**config.mk**
```make
export PLATFORM = asap7
export DESIGN_NAME = payload_serializer
export DESIGN_NICKNAME = d
export VERILOG_FILES = /design/src/rtl/payload_serializer.sv
export SDC_FILE = /design/constraint.sdc
export NUM_CORES = 1
export LEC_CHECK = 0
export ABC_CLOCK_PERIOD_IN_PS = 255
export BUFFER_PORTS_ARGS = -buffer_cell BUFx2_ASAP7_75t_R
export CAP_MARGIN = 20
export CORE_MARGIN = 1
export CORE_UTILIZATION = 40
export CORNER = BC
export DETAILED_ROUTE_END_ITERATION = 7
export SYNTH_ARGS = -nofsm -noshare
export SYNTH_HDL_FRONTEND = slang
export SYNTH_SLANG_ARGS = --single-unit
```
**constraint.sdc**
```tcl
# times in ps, capacitances in fF
create_clock -name eth_clk -period 255 [get_ports eth_clk]
set_input_delay 25.5 -clock eth_clk [delete_from_list [all_inputs] [get_ports eth_clk]]
set_output_delay 25.5 -clock eth_clk [all_outputs]
set_load 3 [all_outputs]
```
**src/rtl/payload_serializer.sv**
```systemverilog
// Pops one DATA_POINTS-word frame from the pre-data buffer and streams it out as
// MSB-first bytes on a valid/ready/last interface, counting completed frames.
module payload_serializer #(
   parameter int N           = 8,
   parameter int DATA_POINTS = 5,
   parameter int CNT_W       = 16
) (
   input  logic                        eth_clk,
   input  logic                        rst_n,
   input  logic [0:DATA_POINTS-1][N:0] buf_data,
   input  logic                        buf_rvalid,
   output logic                        buf_rready,
   output logic [7:0]                  m_tdata,
   output logic                        m_tvalid,
   input  logic                        m_tready,
   output logic                        m_tlast,
   output logic                        busy,
   output logic [CNT_W-1:0]            frame_cnt
);

   localparam int W           = N + 1;
   localparam int BPW         = (N + 8) / 8;
   localparam int FRAME_BYTES = DATA_POINTS * BPW;
   localparam int K_W         = (FRAME_BYTES > 1) ? $clog2(FRAME_BYTES) : 1;

   typedef enum logic {IDLE, SEND} state_t;

   state_t                        state_q, state_d;
   logic [0:DATA_POINTS-1][W-1:0] frame_q;
   logic [K_W-1:0]                k_q;
   logic                          pop, accept, last;
   logic [BPW*8-1:0]              padded [DATA_POINTS];
   logic [7:0]                    byte_c;

   assign last = (k_q == K_W'(FRAME_BYTES - 1));

   // NOTE: non-blocking assignments in clocked blocks so every flop samples pre-edge values.
   always_ff @(posedge eth_clk or negedge rst_n) begin
      if (!rst_n) state_q <= IDLE;
      else        state_q <= state_d;
   end

   // NOTE: every output of this block gets a default first, so no path can infer a latch.
   always_comb begin
      state_d    = state_q;
      buf_rready = 1'b0;
      pop        = 1'b0;
      accept     = 1'b0;
      unique case (state_q)
         IDLE: begin
            buf_rready = buf_rvalid;
            pop        = buf_rvalid;
            if (buf_rvalid) state_d = SEND;
         end
         SEND: begin
            accept = m_tready;
            if (m_tready && last) state_d = IDLE;
         end
         default: state_d = IDLE;
      endcase
   end

   // NOTE: the frame register is cleared on reset as well, so no stale frame survives it.
   always_ff @(posedge eth_clk or negedge rst_n) begin
      if (!rst_n) begin
         frame_q   <= '0;
         k_q       <= '0;
         frame_cnt <= '0;
      end else if (pop) begin
         frame_q <= buf_data;
         k_q     <= '0;
      end else if (accept) begin
         if (last) frame_cnt <= frame_cnt + CNT_W'(1);
         else      k_q       <= k_q + K_W'(1);
      end
   end

   // Byte k is byte (BPW-1 - k%BPW) of word k/BPW, counted from the LSB of the padded word.
   always_comb begin
      byte_c = '0;
      for (int w = 0; w < DATA_POINTS; w++) begin
         padded[w]        = '0;
         padded[w][W-1:0] = frame_q[w];
      end
      for (int i = 0; i < FRAME_BYTES; i++) begin
         if (k_q == K_W'(i)) byte_c = padded[i/BPW][(BPW-1-i%BPW)*8 +: 8];
      end
   end

   assign m_tvalid = (state_q == SEND);
   assign busy     = (state_q == SEND);
   assign m_tlast  = (state_q == SEND) && last;
   assign m_tdata  = (state_q == SEND) ? byte_c : 8'h00;

endmodule

```
**asap7_excerpts/config.mk**
```make
# Excerpt of asap7/config.mk
# A value set with ?= is a default, which the design's own settings replace.
export DONT_USE_CELLS          = *x1p*_ASAP7* *xp*_ASAP7*
export DONT_USE_CELLS          += SDF* ICG*
export IO_PLACER_H             ?= M4
export IO_PLACER_V             ?= M5
export MIN_ROUTING_LAYER       ?= M2
export MIN_CLK_ROUTING_LAYER   ?= M4
export MAX_ROUTING_LAYER       ?= M7
```
**asap7_excerpts/tech.lef**
```lef
# Excerpt of asap7/lef/asap7_tech_1x_201209.lef
LAYER M2
  TYPE ROUTING ;
  DIRECTION HORIZONTAL ;
  WIDTH 0.018 ;
  PITCH 0.045 0.036 ;
END M2
LAYER M3
  TYPE ROUTING ;
  DIRECTION VERTICAL ;
  PITCH 0.036 ;
  WIDTH 0.018 ;
END M3
LAYER M4
  TYPE ROUTING ;
  DIRECTION HORIZONTAL ;
  PITCH 0.048 ;
  WIDTH 0.024 ;
END M4
LAYER M5
  TYPE ROUTING ;
  DIRECTION VERTICAL ;
  PITCH 0.048 ;
  WIDTH 0.024 ;
END M5
LAYER M6
  TYPE ROUTING ;
  DIRECTION HORIZONTAL ;
  PITCH 0.064 ;
  WIDTH 0.032 ;
END M6
LAYER M7
  TYPE ROUTING ;
  DIRECTION VERTICAL ;
  PITCH 0.064 ;
  WIDTH 0.032 ;
  TYPE ROUTING ;
  DIRECTION VERTICAL ;
END M7
# Excerpt of asap7/lef/asap7sc7p5t_28_R_1x_220121a.lef
SITE asap7sc7p5t
  CLASS CORE ;
  SIZE 0.054 BY 0.270 ;
END asap7sc7p5t
```
**asap7_excerpts/setRC.tcl**
```tcl
# Excerpt of asap7/setRC.tcl
# Resistance in kohm and capacitance in fF, per um of wire. Final timing uses extracted values instead.
set_layer_rc -layer M2 -resistance 4.62311E-02 -capacitance 1.84542E-01
set_layer_rc -layer M3 -resistance 3.63251E-02 -capacitance 1.53955E-01
set_layer_rc -layer M4 -resistance 2.03083E-02 -capacitance 1.89434E-01
set_layer_rc -layer M5 -resistance 1.93005E-02 -capacitance 1.71593E-01
set_layer_rc -layer M6 -resistance 1.18619E-02 -capacitance 1.76146E-01
set_layer_rc -layer M7 -resistance 1.25311E-02 -capacitance 1.47030E-01
set_wire_rc -signal -resistance 3.23151E-02 -capacitance 1.73323E-01
set_wire_rc -clock -resistance 5.13971E-02 -capacitance 1.44549E-01
```
**asap7_excerpts/cells.lib**
```liberty
/* An excerpt, not the whole library; the values are those that the flow read. It holds, for a
   selection of cell families, the type with the most instances after synthesis of run 1. Some cells
   of the worst setup path after synthesis of run 1 are included. Delay tables are given for some
   arcs of that path, cut to the rows and columns near its slews and loads. Units and nominal
   conditions, the same in each file, are given once. Everything else is left out. */
/* asap7/lib/NLDM/asap7sc7p5t_AO_RVT_FF_nldm_211120.lib.gz */
library (asap7sc7p5t_AO_RVT_FF_nldm_211120) {
  delay_model : table_lookup;
  capacitive_load_unit (1,ff);
  leakage_power_unit : "1pW";
  time_unit : "1ps";
  voltage_unit : "1V";
  nom_temperature : 0;
  nom_voltage : 0.77;
  operating_conditions (PVT_0P77V_0C) {
    process : 1;
    temperature : 0;
    voltage : 0.77;
  }
  cell (AO21x1_ASAP7_75t_R) {
    area : 0.08748;
    leakage_power () {
      value : 82.0151;
    }
    pin (Y) {
      direction : output;
      function : "(A1 * A2) + (B)";
    }
    pin (A1) {
      direction : input;
      capacitance : 0.620008;
    }
    pin (A2) {
      direction : input;
      capacitance : 0.634173;
    }
    pin (B) {
      direction : input;
      capacitance : 0.634463;
    }
  }
}
/* asap7/lib/NLDM/asap7sc7p5t_INVBUF_RVT_FF_nldm_220122.lib.gz */
library (asap7sc7p5t_INVBUF_RVT_FF_nldm_211120) {
  lu_table_template (delay_template_7x7_x1) {
    variable_1 : input_net_transition;
    variable_2 : total_output_net_capacitance;
  }
  cell (BUFx2_ASAP7_75t_R) {
    area : 0.0729;
    pin (Y) {
      direction : output;
      function : "A";
      timing () {
        related_pin : "A";
        timing_sense : positive_unate;
        timing_type : combinational;
        cell_fall (delay_template_7x7_x1) {
          index_1 ("20, 40");
          index_2 ("5.76, 11.52, 23.04");
          values ( \
            "24.1683, 31.066, 44.5322", \
            "29.1814, 36.1697, 49.6531" \
          );
        }
      }
    }
    pin (A) {
      direction : input;
      capacitance : 0.577042;
    }
  }
  cell (INVx1_ASAP7_75t_R) {
    area : 0.04374;
    leakage_power () {
      value : 32.6162;
    }
    pin (Y) {
      direction : output;
      function : "!A";
    }
    pin (A) {
      direction : input;
      capacitance : 0.683716;
    }
  }
}
/* asap7/lib/NLDM/asap7sc7p5t_OA_RVT_FF_nldm_211120.lib.gz */
library (asap7sc7p5t_OA_RVT_FF_nldm_211120) {
  lu_table_template (delay_template_7x7_x1) {
    variable_1 : input_net_transition;
    variable_2 : total_output_net_capacitance;
  }
  cell (OA211x2_ASAP7_75t_R) {
    area : 0.11664;
    pin (Y) {
      direction : output;
      function : "(A1 * B * C) + (A2 * B * C)";
      timing () {
        related_pin : "A1";
        timing_sense : positive_unate;
        timing_type : combinational;
        cell_fall (delay_template_7x7_x1) {
          index_1 ("5, 10, 20");
          index_2 ("1.44, 2.88, 5.76");
          values ( \
            "22.3442, 25.1284, 29.6738", \
            "23.382, 26.1797, 30.7215", \
            "25.5373, 28.3181, 32.8476" \
          );
        }
      }
      timing () {
        related_pin : "A2";
        timing_sense : positive_unate;
        timing_type : combinational;
        cell_fall (delay_template_7x7_x1) {
          index_1 ("5, 10, 20, 40");
          index_2 ("1.44, 2.88, 5.76");
          values ( \
            "22.2619, 25.0591, 29.6048", \
            "23.5575, 26.3436, 30.8953", \
            "26.6167, 29.4031, 33.9049", \
            "32.2548, 35.0184, 39.5436" \
          );
        }
      }
    }
    pin (A1) {
      direction : input;
      capacitance : 0.541166;
    }
    pin (A2) {
      direction : input;
      capacitance : 0.570419;
    }
    pin (B) {
      direction : input;
      capacitance : 0.437017;
    }
    pin (C) {
      direction : input;
      capacitance : 0.447261;
    }
  }
}
/* asap7/lib/NLDM/asap7sc7p5t_SIMPLE_RVT_FF_nldm_211120.lib.gz */
library (asap7sc7p5t_SIMPLE_RVT_FF_nldm_250407) {
  lu_table_template (delay_template_7x7) {
    variable_1 : input_net_transition;
    variable_2 : total_output_net_capacitance;
  }
  cell (NOR2x1_ASAP7_75t_R) {
    area : 0.08748;
    cell_leakage_power : 45.8729;
    leakage_power () {
      value : 45.8729;
    }
    pin (Y) {
      direction : output;
      function : "(!A * !B)";
    }
    pin (A) {
      direction : input;
      capacitance : 1.08944;
    }
    pin (B) {
      direction : input;
      capacitance : 1.10419;
    }
  }
  cell (OR3x1_ASAP7_75t_R) {
    area : 0.08748;
    pin (Y) {
      direction : output;
      function : "(A) + (B) + (C)";
      timing () {
        related_pin : "B";
        timing_sense : positive_unate;
        timing_type : combinational;
        cell_fall (delay_template_7x7) {
          index_1 ("5, 10");
          index_2 ("2.88, 5.76, 11.52");
          values ( \
            "26.0397, 33.4254, 47.1044", \
            "27.0857, 34.4821, 48.1633" \
          );
        }
      }
    }
    pin (A) {
      direction : input;
      capacitance : 0.653695;
    }
    pin (B) {
      direction : input;
      capacitance : 0.613187;
    }
    pin (C) {
      direction : input;
      capacitance : 0.646268;
    }
  }
}
/* asap7/lib/NLDM/asap7sc7p5t_SEQ_RVT_FF_nldm_220123.lib */
library (asap7sc7p5t_SEQ_RVT_FF_nldm_220123) {
  lu_table_template (delay_template_7x7) {
    variable_1 : input_net_transition;
    variable_2 : total_output_net_capacitance;
  }
  cell (DFFASRHQNx1_ASAP7_75t_R) {
    area : 0.37908;
    leakage_power () {
      value : 190.671;
    }
    pin (QN) {
      direction : output;
      function : "IQN";
      timing () {
        related_pin : "CLK";
        timing_sense : non_unate;
        timing_type : rising_edge;
        cell_fall (delay_template_7x7) {
          index_1 ("5, 10");
          index_2 ("1.44, 2.88");
          values ( \
            "40.4407, 46.7566", \
            "41.9779, 48.2945" \
          );
        }
      }
    }
    pin (CLK) {
      direction : input;
      capacitance : 0.503152;
    }
    pin (D) {
      direction : input;
      capacitance : 0.623429;
    }
    pin (RESETN) {
      direction : input;
      capacitance : 0.802909;
    }
    pin (SETN) {
      direction : input;
      capacitance : 1.16446;
    }
    ff (IQN,IQNN) {
      clear : "!SETN";
      clocked_on : "CLK";
      next_state : "!D";
      preset : "!RESETN";
    }
  }
}
```
# Word-level counts from Yosys, hierarchy flattened
# Cells that the tools add are included.
dict set report op_classes {
  add_sub_neg 2
  n_mux 19
  eq_ne 10
  bitwise 2
  reduce_logical 6
}
# op count
set ops {}
lappend ops {{$mux 8} 10}
lappend ops {{$add 16x1->16 const B} 1}
lappend ops {{$eq 4x3->1 const B} 4}
lappend ops {{$mux 4} 3}
lappend ops {{$eq 4x2->1 const B} 2}
lappend ops {{$eq 4x4->1 const B} 2}
lappend ops {{$mux 1} 5}
lappend ops {{$add 4x1->4 const B} 1}
lappend ops {{$eq 4x1->1 const B} 1}
lappend ops {{$logic_not 4->1} 1}
lappend ops {{$reduce_and 3->1} 1}
lappend ops {{$logic_and 1x1->1} 2}
lappend ops {{$ne 2x2->1 const B} 1}
lappend ops {{$not 1->1} 2}
lappend ops {{$pmux 1 s2} 1}
lappend ops {{$reduce_and 2->1} 1}
lappend ops {{$reduce_bool 2->1} 1}
dict set report word_totals {
  wordCells 47
  inputBits 49
  out_inout_bits 28
  ff_bits 66
}

# Logic depth before layout (Yosys ltp)
# Gate-level depths: netlist of run 1.
dict set report depth {
  depth_word 12
  ltp_mapped 6
  mapped_depth_nobuf 4
}

# Worst setup path before layout of run 1
# OpenSTA, ideal clock, no wires.
dict set report synth_timing {
  path_type {reg-to-output}
  from {register k_q[1]}
  to {output m_tdata[0]}
  setup_slack_ps 59.1
  required_time_ps 229.5
  stages_incl_launch_ff 6
  n_path_buf 2
  t_arrival_ps 170.4
  cell_sequence {DFFASRHQNx1 -> BUFx2 -> BUFx2 -> OA211x2 -> OA211x2 -> OR3x1}
}
dict set report synth_via {
  elab_chain_cells 12
  word_cells_on_any_way 21
  cone_classes {9 x eq/ne; 11 x mux; 1 x reduce/logical}
}
# item line
set synth_rtl {}
lappend synth_rtl {{start, declared} 30} ;# logic [K_W-1:0] k_q;
lappend synth_rtl {{start signal, assigned} 74} ;# else k_q <= k_q + K_W'(1);
lappend synth_rtl {{$logic_not 4->1} 86} ;# if (k_q == K_W'(i)) byte_c = padded[i/BPW][(BPW-1-i%BPW)*8 +: 8];
lappend synth_rtl {{$mux 1} 86}
lappend synth_rtl {{$mux 8 (8 in series)} 86}
lappend synth_rtl {{$mux 8 (*)} 86}
lappend synth_rtl {{$mux 8 (*)} 93} ;# assign m_tdata = (state_q == SEND) ? byte_c : 8'h00;
lappend synth_rtl {{end, declared} 13} ;# output logic [7:0] m_tdata,
# Every way passes the cells marked *; elsewhere a longest branch is shown, timed or not.

# Worst setup path after layout of run 1
dict set report layout_timing {
  from {register state_q, in the netlist busy}
  to {output buf_rready}
}
dict set report layout_via {
  elab_chain_cells 1
}
# item line
set layout_rtl {}
lappend layout_rtl {{start, declared} 28} ;# state_t state_q, state_d;
lappend layout_rtl {{start signal, assigned} 40} ;# else state_q <= state_d;
lappend layout_rtl {{$mux 1} 49} ;# unique case (state_q)
lappend layout_rtl {{end, declared} 12} ;# output logic buf_rready,
# No other way between the ends.

# Use of the excerpt's cells after synthesis of run 1
# cell_type count total_area_um2
set synth_cell_usage {}
lappend synth_cell_usage {DFFASRHQNx1 66 25.019}
lappend synth_cell_usage {AO21x1 48 4.199}
lappend synth_cell_usage {NOR2x1 43 3.762}
lappend synth_cell_usage {INVx1 28 1.225}
lappend synth_cell_usage {OR3x1 23 2.012}
lappend synth_cell_usage {BUFx2 16 1.166}
lappend synth_cell_usage {OA211x2 8 0.933}
lappend synth_cell_usage {{other types (20)} 87 11.022}
lappend synth_cell_usage {{all cells} 319 49.339}

# Slew, load and delay along the worst setup path after synthesis of run 1
# OpenSTA, ideal clock, no wires.
dict set report synth_path_start {
  path_type {reg-to-output}
  launch_clock_arrival_ps 0.0
}
# cell_type pins edge_in_out in_slew_ps load_cap_fF arc_delay_ps
set synth_path_arcs {}
lappend synth_path_arcs {DFFASRHQNx1 {CLK -> QN} {rise -> fall} 0.0 2.61 44.0}
lappend synth_path_arcs {BUFx2 {A -> Y} {fall -> fall} 25.4 7.87 28.1}
lappend synth_path_arcs {BUFx2 {A -> Y} {fall -> fall} 22.7 6.02 25.1}
lappend synth_path_arcs {OA211x2 {A2 -> Y} {fall -> fall} 18.2 0.54 24.3}
lappend synth_path_arcs {OA211x2 {A1 -> Y} {fall -> fall} 9.0 0.61 21.6}
lappend synth_path_arcs {OR3x1 {B -> Y} {fall -> fall} 9.2 3.00 27.2}
dict set report synth_capture {
  t_arrival_ps 170.4
  required_time_ps 229.5
  setup_slack_ps 59.1
}

==> results of run 1 <==
-- per-stage QoR --
stage               cells  hold WS, ps
floorplan             384         8.60
global placement      531         40.3
detailed placement    531         40.4
CTS                   590        0.959
global route          591        0.194
finish                591        -3.07
-- cells by family (layout without fill, tap and decap cells) --
logic type,count (synthesis),after routing
XOR/XNOR,14,14
AO/OA/AOI/OAI,82,82
buffers and inverters,47,174
flip-flops,66,66
other,1,66
AND/OR/NAND/NOR,109,109
-- state kept, by name, summed over array words and instances (netlist names) --
register / count
frame_q: 45
frame_cnt: 16
k_q: 4
busy: 1
-- Yosys cell counts, drive strengths merged --
cell	n
OA211	8
AND5	1
OR4	10
NOR2	43
OR5	3
OR3	23
AO21	48
OA22	7
AOI21	7
NAND2	8
OA21	3
BUF	19
AO31	7
OAI21	2
NOR3	1
AND3	7
DFFASRHQN	66
XNOR2	14
AND2	4
OR2	9
TIEHI	1
INV	28
-- critical path: cells and delay by family (launching register included) --
family / cells / cell delay, ps
and+or+nand+nor: 1 / 19
buffers and inverters: 4 / 89
DFF: 1 / 49
-- final cells by class --
cell class	count	area, um^2	share of cell area [%]
Clock buffer	15	2.00	3.08
Inverter	28	1.24	1.91
Multi-Input combinational cell	205	21.4	33.0
Sequential cell	66	25.0	38.6
Tap cell	80	2.33	3.60
Tie cell	66	2.89	4.46
Timing Repair Buffer	131	9.91	15.3
-- routing by layer --
layer  wire length, um  share of wire, %
M7                   0                 0
M6                   0                 0
M5                  41               4.1
M4                  86               8.7
M3                 437                44
M2                 428                43
-- how the worst max path moves through the flow --
stage | startpoint | to | slack [ps] | depth (start not counted)
3_3_place_gp | k_q[0] | frame_cnt[13] | 48 | 3
3_5_place_dp | k_q[0] | frame_cnt[13] | 44 | 3
6_report | busy | buf_rready | 8 | 5
4_1_cts | busy | buf_rready | 3 | 5
2_1_floorplan | k_q[1] | m_tdata[0] | 59 | 5
5_1_grt | k_q[0] | m_tdata[0] | 0.6 | 5
-- repair_timing --
| action | CTS | global route |
|---|---|---|
| resized for setup | 0 | 1 |
| setup endpoints to repair | 0 | 1 |
| setup buffers | 0 | 1 |
| hold buffers | 44 | 0 |
| endpoints found under the hold margin | 44 | 0 |
-- report_power, final --
group	switching [uW]	internal, uW
Clock	132	199
Combinational	420	468
Sequential	147	634
Total	699	1300
==> results_dict.tcl, run 1 <==
set metrics [dict create \
    relSlewSlack_pct 53.2 \
    cp.required_ps 230 \
    finalPower_uw 2000 \
    hold_viol 3 \
    m3_usage_pct 12.4 \
    area_delta_synth_final_pct 31.3 \
    drive_gt1_share_pct 38.2 \
    netlist_area_um2 49.3 \
    first_global_vias 3390 \
    layout_commonest_cell "BUFx2" \
    status "finished with violations" \
    leakage_uw 0.0313 \
    cp_data_arrival_time_ps 222 \
    start_util_pct 41.3 \
    skew_ps 3.13 \
    m4_usage_pct 2.82 \
    port_buffers 76 \
    power.density_mw_per_mm2 30900 \
    synth-simple-area-share_pct 20.1 \
    design_area_um2 64.8 \
    ff2ff_path_depth 3 \
    ys.warnings.count 1 \
    grt_max_degree 49 \
    routabilityCongestion 0.526 \
    rsz0062_at_grt "false" \
    setup_tns_ps 0 \
    syn_inst 319 \
    synth-xor-area-share_pct 4.70 \
    hold_class "in -> async" \
    core_area_um2 120 \
    setup_violations 0 \
    start_kind "register" \
    period_share_pct 96.9 \
    maxCapViolCount 0 \
    ios 77 \
    gr-usage-all-layers_pct 7.35 \
    synth_area_leader_cell "DFFASRHQNx1" \
    htreeDepth 3 \
    fillers 623 \
    insertion_delay_ps 46 \
    cts_buffers 9 \
    dr.first_iter.drc_count 89 \
    final_cell_mix "122 x BUFx2, 66 x DFFASRHQNx1, 66 x TIEHIx1" \
    drv_slew 0 \
    postLayoutSetupSlackWorst_ps 7.88 \
    place_area_um2 59.5 \
    reg2reg_from "k_q[0]" \
    dp_hpwl_um 726 \
    synth_compound_area_share_pct 18.5 \
    crit_slowest_cell "DFFASRHQNx1" \
    cts_root_buf "BUFx4" \
    busiest_layer "M2" \
    cp_cell_sequence "BUFx4f > NAND2x1 > INVx2 > BUFx6f > BUFx2" \
    chipHeight_um 13.1 \
    synth_area_leaders "DFFASRHQNx1 51%, AO21x1 8.5%, NOR2x1 7.6%" \
    crit_path_max_fanout 48 \
    die_width_um 13.1 \
    firstDrtPassIters 3 \
    nets 556 \
    avgSynthCellArea_um2 0.155 \
    end_kind "primary output" \
    post-synth-top-area-fraction_pct 50.7 \
    final_util_pct 54.2 \
    n_antenna_cell 0 \
    dp_slack_ps 44.5 \
    viasPerCell 6.06 \
    period_needed_ps 247 \
    clk_pin_slew_ps 16 \
    drcViolationCount 0 \
    violations "hold timing" \
    m2_usage_pct 18.8 \
    synth-adder-area-share_pct 0 \
    grt_first_pass_wirelength_um 1600 \
    rows 40 \
    die-area_um2 172 \
    routed_wl_um 992 \
    grt-ovfl-total 0 \
    ys_seq_elements 66 \
    path_class "reg -> out" \
    r2r_slack_ps 40 \
    vias 3583 \
    synth_comb_area_leader "simple AND/OR/NAND/NOR gates" \
    cts_sinks 66 \
    hold_slack_ps -3.07 \
    clk_path_buf_depth 2 \
    avgRoutedWirePerCell_um 1.68 \
    ir_drop_v 0.0135 \
    worstMarginPinSlew_ps 150 \
    synth_cell_type_count 27 \
    max_stage_delay_ps 49 \
    r2r-end "frame_cnt[13]" \
    cts_tree "done" \
    synth.yosys.seq_area_share_pct 50.7 \
    ant_nets 0 \
    timing.fmax_mhz 4050 \
]
Note: power is estimated with default switching activity, not from simulation.
==> run 2: changes to the inputs <==
--- a/config.mk
+++ b/config.mk
@@ -8,10 +8,13 @@
 export ABC_CLOCK_PERIOD_IN_PS = 255
 export BUFFER_PORTS_ARGS = -buffer_cell BUFx2_ASAP7_75t_R
 export CAP_MARGIN = 20
+export CORE_ASPECT_RATIO = 2
 export CORE_MARGIN = 1
 export CORE_UTILIZATION = 40
 export CORNER = BC
+export CTS_CLUSTER_DIAMETER = 25
 export DETAILED_ROUTE_END_ITERATION = 7
+export SLEW_MARGIN = 15
 export SYNTH_ARGS = -nofsm -noshare
 export SYNTH_HDL_FRONTEND = slang
 export SYNTH_SLANG_ARGS = --single-unit
==> run 2 against run 1 <==
The run now ends clean. Clock skew is 0.58 ps lower. Clock-buffer cell count decreased by 2. Die area rose by 1.6%. Global-route usage down 0.057 points. Worst setup slack improved by 0.39 ps. Largest power group unchanged. Highest routed layer unchanged.
==> results_dict.tcl, run 2 (synthesis gave the netlist of run 1 again) <==
set metrics [dict create \
    clk_path_buf_depth 2 \
    cts_sinks 66 \
    wl_m3_um 529 \
    die-area_um2 174 \
    crit_path_start "k_q[0]" \
    drive_gt1_share_pct 40.2 \
    routabilityCongestion 0.533 \
    dp_hpwl_um 759 \
    hold_class "in -> reg" \
    rsz0062_at_grt "false" \
    seqCellArea_um2 25.0 \
    gr-usage-all-layers_pct 7.29 \
    avgRoutedWirePerCell_um 1.59 \
    postLayoutSetupSlackWorst_ps 8.27 \
    ios 77 \
    r2r_slack_ps 40 \
    drv_slew 0 \
    cts_buffers 9 \
    setup_violations 0 \
    end_kind "primary output" \
    routed_wl_um 1010 \
    wl_m4_um 70 \
    setup_tns_ps 0 \
    hold_viol 0 \
    grt_max_degree 63 \
    grt-ovfl-total 0 \
    regMostFlops "frame_q" \
    grt_first_pass_wirelength_um 1630 \
    cts_tree "done" \
    ir_drop_v 0.00499 \
    core_area_um2 120 \
    period_needed_ps 247 \
    leakage_uw 0.0318 \
    clk_pin_slew_ps 17 \
    htreeDepth 3 \
    nets 566 \
    n_antenna_cell 0 \
    r2r-end "frame_cnt[5]" \
    cp_data_arrival_time_ps 221 \
    dp_slack_ps 43.9 \
    drt-m2-wl_um 361 \
    insertion_delay_ps 46 \
    status "complete, no violations" \
    cts_root_buf "BUFx4" \
    worstMarginPinSlew_ps 130 \
    crit_path_max_fanout 9 \
    vias 3556 \
    ant_nets 0 \
    firstDrtPassIters 2 \
    setup.worst_path.end "m_tdata[0]" \
    layout_commonest_cell "BUFx2" \
    ff2ff_path_depth 4 \
    rows 57 \
    maxCapViolCount 0 \
    start_util_pct 41.2 \
    post-cts-setup-buffers 0 \
    final_cell_mix "132 x BUFx2, 66 x DFFASRHQNx1, 66 x TIEHIx1" \
    die_width_um 9.85 \
    timing.fmax_mhz 4050 \
    drcViolationCount 0 \
    fillers 708 \
    area_delta_synth_final_pct 34.9 \
    period_share_pct 96.8 \
    path_class "reg -> out" \
    multi_input_area_um2 21.5 \
    port_buffers 76 \
    first_global_vias 3583 \
    dr.first_iter.drc_count 85 \
    viasPerCell 5.59 \
    skew_ps 2.55 \
    cp.required_ps 230 \
    largest_reg_flops 45 \
    start_kind "register" \
    chipHeight_um 17.7 \
    relSlewSlack_pct 59.3 \
    power.density_mw_per_mm2 29800 \
    reg_top3 "frame_q x45, frame_cnt x16, k_q x4" \
    reg2reg_from "k_q[0]" \
]
-- run 2: cell types whose count changed in the layout (fill, tap and decap cells not counted), sizes merged --
cell | previous run | this run
INV | 28 | 31
BUF | 146 | 154
-- run 2: worst max-delay path, stage by stage, from the launching register on --
cell         delay (ps)
DFFASRHQNx1          61
INVx1                20
OA211x2              33
OA211x2              22
OR3x1                21
BUFx2                17
-- run 2: layout make-up --
type                            instances  share of cell area (%)
Clock buffer                           13                    2.52
Tie cell                               66                    4.34
Clock inverter                          3                   0.350
Multi-Input combinational cell        205                    32.3
Sequential cell                        66                    37.6
Tap cell                              114                    4.99
Inverter                               28                    1.93
Timing Repair Buffer                  141                    16.0
-- run 2: worst min-delay path by stage --
stage	start	endpoint	slack, ps	depth (start not counted)
floorplan	rst_n	busy	9	0
global placement	rst_n	frame_cnt[1]	27	1
detailed placement	rst_n	frame_cnt[1]	28	1
CTS	buf_data[15]	frame_q[15]	0.9	3
global route	buf_data[19]	frame_q[19]	0.07	3
finish	buf_data[42]	frame_q[42]	3	3
-- run 2: through the flow --
stage	utilization (%)	cells	hold slack (ps)	area (um^2)	total power [uW]
2_1_floorplan	-	384	8.60	52.2	1490
3_3_place_gp	50.4	564	27.1	60.4	1650
3_5_place_dp	50.4	564	27.5	60.4	1660
4_1_cts	55.0	629	0.924	65.9	1980
5_1_grt	55.6	636	0.0697	66.6	2050
6_report	55.6	636	2.82	66.6	1990
-- run 2: metal layers --
layer / global-route usage (%) / vias up / share of wire (%)
M1: - / 1400 / -
M2: 14.1 / 1963 / 36
M3: 15.3 / 150 / 52
M4: 3.02 / 43 / 6.9
M5: 3.20 / 0 / 4.9
M6: 0 / 0 / 0
M7: 0 / - / 0
-- run 2: timing repair --
action / 4_1_cts / 5_1_grt
resized for setup: 1 / 7
hold buffers: 49 / 7
hold endpoints to repair: 50 / 7
setup endpoints to repair: 2 / 8
-- run 2: power breakdown --
| group | total (uW) | leakage, uW | internal [uW] | switching (uW) |
|---|---|---|---|---|
| clock network | 310 | 0.00153 | 169 | 141 |
| registers | 779 | 0.00784 | 634 | 145 |
| logic | 897 | 0.0225 | 474 | 424 |
| total | 1990 | 0.0318 | 1280 | 709 |
==> run 3: changes to the inputs <==
--- a/config.mk
+++ b/config.mk
@@ -5,6 +5,7 @@
 export SDC_FILE = /design/constraint.sdc
 export NUM_CORES = 1
 export LEC_CHECK = 0
+export ABC_AREA = 1
 export ABC_CLOCK_PERIOD_IN_PS = 255
 export BUFFER_PORTS_ARGS = -buffer_cell BUFx2_ASAP7_75t_R
 export CAP_MARGIN = 20
==> run 3 against run 2 <==
First-iteration DRC count shrank 21%. Area after synthesis rose by 2.5%. Register-to-register slack worse by 6 ps. Clock skew about the same. Clock-buffer cell count up 1. Synthesized cell count up 5.3%. Via count rose by 1.8%. Utilization decreased by 0.55 points. Worst hold slack worse by 0.51 ps. Global-route usage rose by 0.59 points. Wire length rose by 9.8%. Flip-flop and latch count unchanged.
==> results_dict.tcl, run 3 <==
set metrics [dict create \
    status "complete, no violations" \
    period_needed_ps 248 \
    area_delta_synth_final_pct 34.5 \
    cp.required_ps 230 \
    hold_slack_ps 2.31 \
    synthArstFlopShare_pct 100 \
    synth_area_leaders "DFFASRHQNx1 49%, NOR2x1 12%, AO21x1 9.0%" \
    cts_buffers 9 \
    yosys_most_used_dff "DFFASRHQNx1" \
    clock_power_share_pct 15.9 \
    cp_data_arrival_time_ps 223 \
    crit_path_max_fanout 8 \
    seqCellArea_um2 25.0 \
    design_area_um2 68.0 \
    drcViolationCount 0 \
    multi_input_area_um2 23.2 \
    largest_reg_flops 45 \
    dr.first_iter.drc_count 67 \
    clk_path_buf_depth 2 \
    routabilityCongestion 0.547 \
    start_kind "register" \
    cts_root_buf "BUFx4" \
    chipHeight_um 17.9 \
    maxCapViolCount 0 \
    path_class "reg -> out" \
    synth-xor-area-share_pct 3.49 \
    synthTopCellsByCount "67 x NOR2x1, 66 x DFFASRHQNx1, 52 x AO21x1, 36 x INVx1, 19 x NAND2x1" \
    power.density_mw_per_mm2 27900 \
    firstDrtPassIters 4 \
    synth_most_common_cell "NOR2x1" \
    synth-simple-area-share_pct 22.8 \
    postLayoutSetupSlackWorst_ps 6.74 \
    first_global_vias 3603 \
    cts_tree "done" \
    hold_viol 0 \
    core_area_um2 123 \
    synth_compound_area_share_pct 18.8 \
    start_util_pct 40.9 \
    drive_gt1_share_pct 34.1 \
    clk_pin_slew_ps 15 \
    ant_nets 0 \
    setup_violations 0 \
    syn_inst 336 \
    leakage_uw 0.0329 \
    rows 58 \
    rsz0062_at_grt "true" \
    grt-ovfl-total 0 \
    regMostFlops "frame_q" \
    period_share_pct 97.4 \
    viasPerCell 5.58 \
    synth.yosys.seq_area_share_pct 49.5 \
    synth_area_leader_cell "DFFASRHQNx1" \
    ir_drop_v 0.00508 \
    vias 3621 \
    reg_top3 "frame_q x45, frame_cnt x16, k_q x4" \
    cts_sinks 66 \
    p_sw_uw 718 \
    die_width_um 9.95 \
    nets 578 \
    drv_slew 0 \
    final_cell_mix "119 x BUFx2, 66 x DFFASRHQNx1, 66 x TIEHIx1" \
    timing.fmax_mhz 4030 \
    final_util_pct 55.1 \
    p_int_uw 1180 \
    post-synth-top-area-fraction_pct 49.5 \
    synth-adder-area-share_pct 0 \
    insertion_delay_ps 46 \
    dp_hpwl_um 860 \
    synth_cell_type_count 29 \
    synth_comb_area_leader "simple AND/OR/NAND/NOR gates" \
    grt_first_pass_wirelength_um 1730 \
    worstMarginPinSlew_ps 127 \
    fillers 701 \
    grt_max_degree 62 \
    hold_class "in -> reg" \
    n_antenna_cell 0 \
    switching_share_pct 37.8 \
    seqPwrFrac_pct 39.9 \
    combPwrFrac_pct 44.2 \
    netlist_area_um2 50.5 \
    avgSynthCellArea_um2 0.150 \
    dp_slack_ps 27.4 \
    htreeDepth 3 \
    ios 77 \
    end_kind "primary output" \
    skew_ps 2.54 \
    ys_seq_elements 66 \
    routed_wl_um 1110 \
    die-area_um2 178 \
    gr-usage-all-layers_pct 7.88 \
    ys.warnings.count 1 \
    port_buffers 76 \
    place_area_um2 62.1 \
    avgRoutedWirePerCell_um 1.71 \
    layout_commonest_cell "BUFx2" \
    relSlewSlack_pct 60.3 \
]
run 3: cell types whose count changed after synthesis, moves of 9 or more:
cell | before | now
OR2x2 | 9 | 0
XOR2x2 | 0 | 11
NAND2x1 | 7 | 19
OR3x1 | 23 | 0
XNOR2x2 | 9 | 0
OR4x1 | 10 | 0
AOI21x1 | 7 | 16
NOR2x1 | 43 | 67
run 3: final timing paths:
path | from | end | slack, ps | cells past startpoint
max | k_q[1] | m_tdata[6] | 7 | 7
max reg2reg | k_q[1] | frame_cnt[8] | 34 | 7
min in group asynchronous | rst_n | frame_q[21] | 8 | 2
min reg2reg | frame_cnt[13] | frame_cnt[13] | 40 | 1
min | buf_data[36] | frame_q[36] | 2 | 3
max in group asynchronous | rst_n | frame_q[16] | 182 | 3
run 3: final cells by class:
| cell class | count | area share, % |
|---|---|---|
| multi-input combinational | 220 | 34.2 |
| tap | 116 | 4.98 |
| timing repair buffer | 129 | 14.7 |
| clock inverter | 1 | 0.107 |
| inverter | 37 | 2.47 |
| tie | 66 | 4.25 |
| clock buffer | 14 | 2.57 |
| sequential | 66 | 36.8 |
run 3: per-layer routing:
metal	vias to the layer above	wire, um	global-route usage [%]
M1	1408	-	-
M2	1994	347	14.1
M3	165	638	18.4
M4	54	78	2.62
M5	0	44	2.86
M6	0	0	0
M7	-	0	0
run 3: through the flow:
stage	TNS [ps]	instances	total power [uW]
2_1_floorplan	0	401	1380
5_1_grt	-1.37	649	1960
6_report	0	649	1900
4_1_cts	0	645	1900
3_3_place_gp	0	585	1540
3_5_place_dp	0	585	1550
run 3: power by group through the flow:
stage,registers [uW],clock network [uW],logic (uW)
after floorplan,743,0,642
after global placement,773,0,769
after detailed placement,774,0,773
after CTS,757,306,836
after global routing,766,316,875
final,757,302,838
run 3: what timing repair did:
| item | in CTS | in global routing |
|---|---|---|
| hold buffers | 39 | 3 |
| setup buffers | 6 | 0 |
| endpoints found under the hold margin | 41 | 3 |
| gates resized for setup | 5 | 1 |
| setup endpoints to repair | 7 | 2 |
| cloned | 0 | 1 |
| pin swaps | 1 | 0 |
run 3: cells by family after synthesis:
kind of cell	count (synthesis)
compound gates	90
xor+xnor	11
buf+inv	50
flops	66
other cells	1
simple gates	118
run 3: critical path, stage by stage, from the launching register on:
cell	delay, ps
DFFASRHQNx1	54
INVx5	11
NOR2x2	22
NAND2x2	29
OAI22x1	20
NOR2x1	12
AOI21x1	7
BUFx2	18
